$ cat src/rtl/rc_add_sub_pkg.sv
// -----------------------------------------------------------------------------
// rc_add_sub_pkg
// Shared constants for the ripple-carry adder/subtractor datapath.
//   MODE_ADD / MODE_SUB : encodings of the SnA mode-select input.
//   RC_WIDTH_32 / RC_WIDTH_64 : the operand widths the ALU elaborates.
// -----------------------------------------------------------------------------
package rc_add_sub_pkg;

    localparam logic MODE_ADD = 1'b0;
    localparam logic MODE_SUB = 1'b1;

    localparam int RC_WIDTH_32 = 32;
    localparam int RC_WIDTH_64 = 64;

endpackage : rc_add_sub_pkg

$ cat src/rtl/full_adder.sv
// -----------------------------------------------------------------------------
// full_adder
// One-bit full-adder cell, the building block of the ripple carry chain.
// Ports:
//   a, b  : operand bits
//   ci    : carry in from the previous stage
//   s     : sum bit
//   co    : carry out to the next stage
// -----------------------------------------------------------------------------
module full_adder (
    input  logic a,
    input  logic b,
    input  logic ci,
    output logic s,
    output logic co
);

    logic prop_s;

    // Propagate term is shared between the sum and the carry.
    assign prop_s = a ^ b;
    assign s      = prop_s ^ ci;
    assign co     = (a & b) | (ci & prop_s);

endmodule : full_adder

$ cat src/rtl/rc_add_sub.sv
// -----------------------------------------------------------------------------
// rc_add_sub
// Ripple-carry adder/subtractor with registered outputs, the integer
// add/subtract datapath of the ALU.
// Parameters:
//   WIDTH : operand/result width (32 or 64 in use, any value >= 2 elaborates)
// Ports:
//   CLK : rising-edge clock
//   RST : synchronous active-low reset (clears Y and CO)
//   A   : first operand (minuend when subtracting)
//   B   : second operand (subtrahend when subtracting)
//   SnA : mode select, MODE_ADD = add, MODE_SUB = subtract
//   Y   : registered sum/difference modulo 2^WIDTH
//   CO  : registered carry out of the MSB stage (in subtract mode, 1 = no borrow)
// -----------------------------------------------------------------------------
module rc_add_sub
    import rc_add_sub_pkg::*;
#(
    parameter int WIDTH = RC_WIDTH_32
) (
    input  logic             CLK,
    input  logic             RST,
    input  logic [WIDTH-1:0] A,
    input  logic [WIDTH-1:0] B,
    input  logic             SnA,
    output logic [WIDTH-1:0] Y,
    output logic             CO
);

    logic [WIDTH-1:0] b_cond_s;
    logic [WIDTH-1:0] sum_s;
    logic [WIDTH:0]   carry_s;

    logic [WIDTH-1:0] y_d;
    logic [WIDTH-1:0] y_q;
    logic             co_d;
    logic             co_q;

    // Subtraction is A + ~B + 1: inverting B and injecting SnA as the
    // stage-0 carry turns the same chain into a two's-complement subtractor.
    assign b_cond_s   = B ^ {WIDTH{SnA}};
    assign carry_s[0] = SnA;

    // The carry deliberately ripples through every cell; no lookahead.
    for (genvar i = 0; i < WIDTH; i++) begin : g_chain
        full_adder u_fa (
            .a  (A[i]),
            .b  (b_cond_s[i]),
            .ci (carry_s[i]),
            .s  (sum_s[i]),
            .co (carry_s[i+1])
        );
    end

    // Next-state values for the output register.
    always_comb begin
        y_d  = sum_s;
        co_d = carry_s[WIDTH];
    end

    // Output register with synchronous active-low clear.
    always_ff @(posedge CLK) begin
        if (!RST) begin
            y_q  <= {WIDTH{1'b0}};
            co_q <= 1'b0;
        end else begin
            y_q  <= y_d;
            co_q <= co_d;
        end
    end

    assign Y  = y_q;
    assign CO = co_q;

endmodule : rc_add_sub

$ cat config.mk
export PLATFORM = asap7
export DESIGN_NAME = rc_add_sub
export DESIGN_NICKNAME = d
export VERILOG_FILES = /design/src/rtl/rc_add_sub_pkg.sv /design/src/rtl/full_adder.sv /design/src/rtl/rc_add_sub.sv
export SDC_FILE = /design/constraint.sdc
export NUM_CORES = 1
export LEC_CHECK = 0
export ABC_AREA = 1
export BUFFER_PORTS_ARGS = -buffer_cell BUFx2_ASAP7_75t_R
export CAP_MARGIN = 20
export CORE_ASPECT_RATIO = 1.1
export CORE_UTILIZATION = 49
export CORNER = TC
export DETAILED_ROUTE_END_ITERATION = 10
export PLACE_DENSITY = 0.88
export SETUP_SLACK_MARGIN = 15.0
export SKIP_LAST_GASP = 1
export SLEW_MARGIN = 20
export SYNTH_ARGS = -nofsm -noshare
export SYNTH_HDL_FRONTEND = slang
export SYNTH_SLANG_ARGS = --single-unit
$ cat constraint.sdc
# times in ps, capacitances in fF
create_clock -name CLK -period 1878 [get_ports CLK]
set_input_delay 187.8 -clock CLK [delete_from_list [all_inputs] [get_ports CLK]]
set_output_delay 187.8 -clock CLK [all_outputs]
set_load 3 [all_outputs]
After elaboration in Yosys (flattened, before gate mapping)
Cells that the tools add are included.
{"block": "op_classes", "bitwise_logic": 161}
{"cell": "$and 1x1->1", "n": 64}
{"cell": "$xor 1x1->1", "n": 64}
{"cell": "$or 1x1->1", "n": 32}
{"cell": "$xor 32x32->32", "n": 1}
{"block": "totals", "wordCells": 163, "regBits": 33}

Logic depth before layout (Yosys ltp)
Gate-level depths: netlist (run 1).
{"block": "logic_depth", "word_depth": 66, "depth_mapped": 63, "depth_no_buf": 63}

Modules after synthesis
A second synthesis (run 1) with hierarchy kept.
{"block": "hier_totals", "hier_cells": 234, "hier_area_um2": 31.989}
{"module": "rc_add_sub", "instances": 1, "cells_per_inst": 138, "area_each_um2": 20.791}
{"module": "full_adder", "instances": 32, "cells_per_inst": 3, "area_each_um2": 0.350}

Worst setup path before layout (run 1)
OpenSTA, ideal clock, no wires.
{"block": "synth_timing", "path_kind": "input-to-reg", "start": "input SnA", "end": "register y_q[31] (netlist: Y[31])", "arrival_time_ps": 1604.7, "stages": 63, "setup_time_ps": 17.8, "path_buffers": 2, "setup_slack_ps": 255.4, "cell_sequence": "BUFx12f -> BUFx12f -> OAI21x1 -> FAx1 -> FAx1 -> INVx1 -> FAx1 -> INVx1 -> FAx1 -> INVx1 -> FAx1 -> INVx1 -> FAx1 -> INVx1 -> FAx1 -> INVx1 -> FAx1 -> INVx1 -> (+27 left out) -> INVx1 -> FAx1 -> INVx1 -> FAx1 -> INVx1 -> FAx1 -> INVx1 -> FAx1 -> INVx1 -> FAx1 -> INVx1 -> FAx1 -> INVx1 -> FAx1 -> INVx1 -> FAx1 -> FAx1 -> AND2x2"}
{"block": "synth_via", "elab_chain_len": 65, "elab_cells_between_ends": 127, "classes_between": "bitwise (127)"}
{"element": "from (decl)", "line_no": "rc_add_sub.sv:25", "source": "input logic SnA,"}
{"element": "$xor 32x32->32", "line_no": "rc_add_sub.sv:41", "source": "assign b_cond_s = B ^ {WIDTH{SnA}};"}
{"element": "$xor 1x1->1", "line_no": "full_adder.sv:21", "source": "assign prop_s = a ^ b;"}
{"element": "$and 1x1->1", "line_no": "full_adder.sv:23", "source": "assign co = (a & b) | (ci & prop_s);"}
{"element": "$or 1x1->1", "line_no": "full_adder.sv:23"}
{"element": "$and 1x1->1", "line_no": "full_adder.sv:23"}
{"element": "$or 1x1->1", "line_no": "full_adder.sv:23"}
{"element": "$and 1x1->1", "line_no": "full_adder.sv:23"}
{"element": "$or 1x1->1", "line_no": "full_adder.sv:23"}
{"element": "(+50 left out)"}
{"element": "$and 1x1->1", "line_no": "full_adder.sv:23"}
{"element": "$or 1x1->1", "line_no": "full_adder.sv:23"}
{"element": "$and 1x1->1", "line_no": "full_adder.sv:23"}
{"element": "$or 1x1->1", "line_no": "full_adder.sv:23"}
{"element": "$and 1x1->1", "line_no": "full_adder.sv:23"}
{"element": "$or 1x1->1", "line_no": "full_adder.sv:23"}
{"element": "$xor 1x1->1 *", "line_no": "full_adder.sv:22", "source": "assign s = prop_s ^ ci;"}
{"element": "net g_chain[31].u_fa.s", "line_no": "full_adder.sv:14", "source": "output logic s,"}
{"element": "to (signal assigned)", "line_no": "rc_add_sub.sv:64", "source": "y_q <= {WIDTH{1'b0}};"}
{"element": "to (signal assigned)", "line_no": "rc_add_sub.sv:67", "source": "y_q <= y_d;"}
{"element": "to (decl)", "line_no": "rc_add_sub.sv:35", "source": "logic [WIDTH-1:0] y_q;"}
The timed path passes the listed nets; every way through them passes the cells marked *.
A chain may end at the register's enable or synchronous reset.

Final worst setup path (run 1)
Ends and elaborated chain as after synthesis.

==> results of run 1 <==
flip-flops by register name, summed over array words and instances, names as in the netlist:
name	count
CO	1
Y	32
cell type report:
cell class	count	area, um2	share of cell area
Multi-Input combinational cell	98	14.9	0.403
Sequential cell	33	9.62	0.260
Timing Repair Buffer	101	7.39	0.199
Inverter	66	2.89	0.0779
Tap cell	58	1.69	0.0456
Clock buffer	7	0.554	0.0149
cell usage in the layout (no fill, tap or decap):
cell	instances
BUFx2	105
INVx1	66
DFFHQNx1	33
FAx1	31
XOR2x1	29
NOR2x1	29
AND2x2	3
XNOR2x2	2
NAND2x1	2
BUFx3	2
OAI21x1	1
AOI21x1	1
BUFx4f	1
metal layers:
| metal | global-route usage | vias up |
|---|---|---|
| M2 | 0.116 | 853 |
| M4 | 0.0303 | 66 |
| M3 | 0.149 | 121 |
| M1 | - | 638 |
| M6 | 0 | 0 |
| M5 | 0.0561 | 0 |
| M7 | 0 | - |
kinds of logic (layout without fill, tap and decap cells):
family | after synthesis | in the layout | share of synthesized area
buffers and inverters | 73 | 174 | 0.151
and+or+nand+nor | 34 | 34 | 0.103
DFF | 33 | 33 | 0.333
adders and majority gates | 31 | 31 | 0.219
xor gates and xnor gates | 31 | 31 | 0.186
AOI/OAI and AO/OA | 2 | 2 | 0.00806
where the power goes:
part           internal, uW  total, uW  switching [uW]  leakage (uW)
Combinational          13.1       29.5            16.4        0.0165
Sequential             26.5       27.6           0.996       0.00752
Clock                  4.21       10.6            6.38      0.000546
Total                  43.9       67.7            23.8        0.0246
critical path: cells and delay by family:
kind                     cells  cell delay, ps
buffers and inverters       29             613
AO/OA/AOI/OAI                1              37
adder cells (fa/ha/maj)     31             854
AND/OR/NAND/NOR              1              25
per-stage QoR:
step           hold WS [ps]  setup WS (ps)
2_1_floorplan           194            255
3_3_place_gp            215            147
3_5_place_dp            216            116
4_1_cts                 157            168
5_1_grt                 155           91.8
6_report                159            185
path summary, 6_finish.rpt:
kind,endpoint,from,cells after the start,slack [ps]
worst min-delay path,Y[1],RST,2,159
worst max-delay path,Y[31],SnA,62,185
==> reports/results.tsv, run 1 <==
stage	metric	value	unit
run_status	status	completed	
synth	Mapped Nets	302	
routing	Initial DRC Count	64	
sta	fmax	591	MHz
clock_network	H-tree levels	2	
final_layout	Area Growth Syn to Fin	28.2	%
final_layout	Final Instance Area	37.1	um2
floorplan	Starting Density	0.507	
synth	most numerous cell in the Yosys netlist	INVx1	
routing	Remaining DRCs	0	
routing	M2 WL	123	um
setup_path	critical path's slowest cell	BUFx2	
synth	dominant cell type by area after synthesis	DFFHQNx1	
final_layout	antenna diode count	0	
final_layout	Filler cells	306	
global_route	GRT overflow	0	
clock_network	clk slew on worst S/H paths	28	ps
routing	M3 WL	238	um
clock_network	CTS tree	built	
sta	RSZ-0062 raised after global routing	no	
clock_network	post-CTS sizing	0	
synth	Yosys cell types	12	
final_layout	fraction of layout cells with a size suffix above 1	0.370	
clock_network	Post-CTS Hold Fix Bufs	0	
floorplan	die width	9.33	um
global_route	largest net degree at the start of global routing	31	
power	Total Power	67.7	uW
clock_network	Post-CTS Setup Bufs	0	
sta	final worst path period need	1693	ps
floorplan	# IOs	100	
power	Max rail drop VDD	0.000409	V
setup_path	critical path peak fanout	16	
sta	Final TNS setup	0	ps
clock_network	root buf cell	BUFx2	
sta	Slew Limit Fails	0	
synth	Yosys warnings	1	
final_layout	Final Non-Filler Cells	363	
final_layout	Core Util, Final	0.650	
sta	Hold Vio Cnt, Final	0	
floorplan	die area	93.8	um2
setup_path	Critical Path AT	1729	ps
routing	M4 WL	48	um
routing	Pre-Repair DR Iteration Count	3	
sta	# setup viols final	0	
setup_path	Setup crit end kind	register	
power	Leakage	0.0246	uW
setup_path	Largest stage delay, worst path	52	ps
routing	vias	1678	
synth	ys flop type	DFFHQNx1	
routing	routed vias/inst	4.62	
setup_path	WS Path Type	primary input to register	
synth	top post-synthesis cells by area	DFFHQNx1 (33%), FAx1 (22%), XOR2x1 (18%), INVx1 (10%), NOR2x1 (8.8%)	
routing	post-route ant nets	0	
setup_path	worst path required time	1915	ps
synth	Syn Area/Cell	0.142	um2
synth	mapped cell area	28.9	um2
synth	async set-reset flop share out of synthesis	0	
synth	Gate Count Post-Synth	204	
global_route	vias in the first global route	1969	
floorplan	core area	57.1	um2
floorplan	die height	10.1	um
sta	worst-margin pin slew	118	ps
routing	Avg WL per Cell	1.32	um
placement	Buffers on Ports	99	
clock_network	TritonCTS sink count	33	
placement	Placed Area	36.5	um2
placement	# placed instances	356	
hold_path	Worst Hold Class	primary input to register	
run	Max Cap Viol	0	
setup_path	Crit path top cell by count	FAx1	
global_route	gr usage total	0.0712	
synth	#FFs+latches synth	33	
routing	Top Metal Used	M5	
synth	commonest cells in the synthesized netlist	INVx1 (66), DFFHQNx1 (33), FAx1 (31)	
global_route	global-route wire length before repair	835	um
floorplan	Std-Cell Rows	29	
synth	Synth top area share	0.333	
sta	Tcrit/Tclk final	0.901	
sta	Rel. slew slack	0.631	
placement	gp weighted congestion	0.513	
final_layout	Final Net Count	403	
power	PwrDens	1830	nW/um2
synth	Seq/Total Area, Yosys	0.333	
setup_path	Critical Path Start Type	primary input	
placement	dpl hpwl	443	um
clock_network	Num CTS Buffers	5	
routing	final WL	478	um
clock_network	CTS Buffer Depth	2	
Power figures use the tool's default switching activity.
==> inputs of run 2 (changes only) <==
Settings changed: ABC_AREA 1 to default.
==> reports/results.tsv, run 2 <==
stage	metric	value	unit
floorplan	die height	10.1	um
final_layout	Area Growth Syn to Fin	30.9	%
global_route	gr usage total	0.0706	
setup_path	Setup crit end kind	register	
synth	XOR/XNOR Fraction of Synth Area	0.178	
floorplan	Starting Density	0.506	
floorplan	die width	9.32	um
sta	Slew Limit Fails	0	
sta	WHS	181	ps
clock_network	Post-CTS Hold Fix Bufs	0	
clock_network	Num CTS Buffers	5	
sta	Tcrit/Tclk final	0.881	
sta	# setup viols final	0	
clock_network	CTS Buffer Depth	2	
hold_path	Worst Hold Class	primary input to register	
setup_path	Crit path top cell by count	FAx1	
floorplan	die area	93.7	um2
final_layout	Core Util, Final	0.662	
sta	final worst path period need	1655	ps
routing	vias	1767	
clock_network	Post-CTS Setup Bufs	0	
synth	top post-synthesis cells by area	DFFHQNx1 (33%), FAx1 (22%), XOR2x2 (17%), INVx1 (14%), AND2x2 (10%)	
synth	most numerous cell in the Yosys netlist	INVx1	
synth	#FFs+latches synth	33	
power	Leakage	0.0266	uW
setup_path	critical path's slowest cell	FAx1	
final_layout	most common cell after layout, fill and taps aside	BUFx2	
final_layout	area of the multi-input gates	14.5	um2
synth	mapped cell area	28.9	um2
global_route	global-route wire length before repair	823	um
routing	Initial DRC Count	21	
global_route	GR Util M2	0.112	
synth	Mapped Nets	328	
setup_path	WS Path Type	primary input to register	
synth	Yosys cell types	10	
floorplan	Std-Cell Rows	29	
synth	Gate Count Post-Synth	230	
final_layout	Filler cells	329	
global_route	largest net degree at the start of global routing	34	
global_route	vias in the first global route	2103	
setup_path	Largest stage delay, worst path	48	ps
sta	worst-margin pin slew	108	ps
clock_network	TritonCTS sink count	33	
final_layout	most frequent cells in the layout	BUFx2 (107), INVx1 (93), DFFHQNx1 (33), AND2x2 (33), FAx1 (31)	
global_route	GR Layer Usage M4	0.0371	
synth	Syn Area/Cell	0.126	um2
clock_network	clk slew on worst S/H paths	29	ps
setup_path	Critical Path AT	1691	ps
global_route	GR Util M3	0.155	
run_status	status	completed	
sta	Rel. slew slack	0.663	
synth	Yosys warnings	1	
placement	Buffers on Ports	99	
synth	main combinational cell family by area after synthesis	adder cells	
synth	async set-reset flop share out of synthesis	0	
synth	Compound-Gate Fraction of Synth Area	0.00353	
synth	Adder-Cell Fraction of Synth Area	0.219	
routing	Pre-Repair DR Iteration Count	2	
clock_network	H-tree levels	2	
routing	Avg WL per Cell	1.22	um
clock_network	post-CTS sizing	0	
global_route	GRT overflow	0	
routing	final WL	476	um
synth	commonest cells in the synthesized netlist	INVx1 (93), AND2x2 (33), DFFHQNx1 (33)	
setup_path	Critical Path Start Type	primary input	
routing	routed vias/inst	4.53	
synth	Synth top area share	0.333	
sta	RSZ-0062 raised after global routing	no	
final_layout	max FFs per register	32	
synth	ys flop type	DFFHQNx1	
final_layout	fraction of layout cells with a size suffix above 1	0.524	
floorplan	core area	57.1	um2
run	Max Cap Viol	0	
synth	dominant cell type by area after synthesis	DFFHQNx1	
routing	post-route ant nets	0	
routing	Remaining DRCs	0	
power	PwrDens	1860	nW/um2
final_layout	Register Area	9.62	um2
clock_network	CTS tree	built	
power	Max rail drop VDD	0.000386	V
synth	post-synthesis simple-gate area fraction	0.103	
setup_path	worst path required time	1914	ps
setup_path	critical path peak fanout	19	
final_layout	Final Net Count	429	
sta	fmax	604	MHz
placement	dpl hpwl	444	um
global_route	GRT busiest layer	M3	
clock_network	root buf cell	BUFx2	
placement	gp weighted congestion	0.502	
final_layout	antenna diode count	0	
floorplan	# IOs	100	
sta	Hold Vio Cnt, Final	0	
synth	Seq/Total Area, Yosys	0.333	
sta	Final TNS setup	0	ps
## run 2: through the flow
| step | setup WS, ps | power [uW] | std cells | cell area (um2) |
|---|---|---|---|---|
| after floorplan | 285 | 52.7 | 230 | 28.9 |
| after global placement | 175 | 60.6 | 382 | 37.2 |
| after detailed placement | 148 | 61.3 | 382 | 37.2 |
| after CTS | 202 | 71.3 | 390 | 37.8 |
| after global routing | 111 | 73.5 | 390 | 37.8 |
| final | 223 | 70.5 | 390 | 37.8 |
## run 2: report_power, final
group          total [uW]  switching, uW  internal, uW  leakage [uW]
Combinational        32.4           16.1          16.2        0.0185
Clock                10.5           6.27          4.27      0.000546
Sequential           27.6          0.982          26.6       0.00752
## run 2: layout make-up
| type | instances | share of cell area |
|---|---|---|
| repair buffers | 100 | 0.193 |
| multi-input cells | 98 | 0.384 |
| well taps | 58 | 0.0447 |
| flip-flops and latches | 33 | 0.255 |
| clock buffers | 8 | 0.0154 |
| inverters | 93 | 0.108 |
## run 2: worst paths after layout
kind | start | endpoint | slack (ps) | cells past startpoint
worst max-delay path | SnA | Y[31] | 223 | 63
worst min-delay path | A[13] | Y[13] | 181 | 4
## run 2: layer usage
| layer | up-vias | wire length [um] |
|---|---|---|
| M1 | 731 | - |
| M2 | 854 | 130 |
| M3 | 125 | 243 |
| M4 | 57 | 56 |
| M5 | 0 | 45 |
| M6 | 0 | 0 |
| M7 | - | 0 |
## run 2: kinds of logic (layout without fill, tap and decap cells)
logic type                 Yosys count  in the layout
AOI/OAI and AO/OA                    1              1
xor gates and xnor gates            32             32
adders and majority gates           31             31
buffers and inverters               99            201
DFF                                 33             33
and+or+nand+nor                     34             34
## run 2: worst max-delay path, delay by kind of cell
family,cells,cell delay (ps)
adder cells (fa/ha/maj),31,838
buffers and inverters,30,603
AO/OA/AOI/OAI,1,28
AND/OR/NAND/NOR,1,26
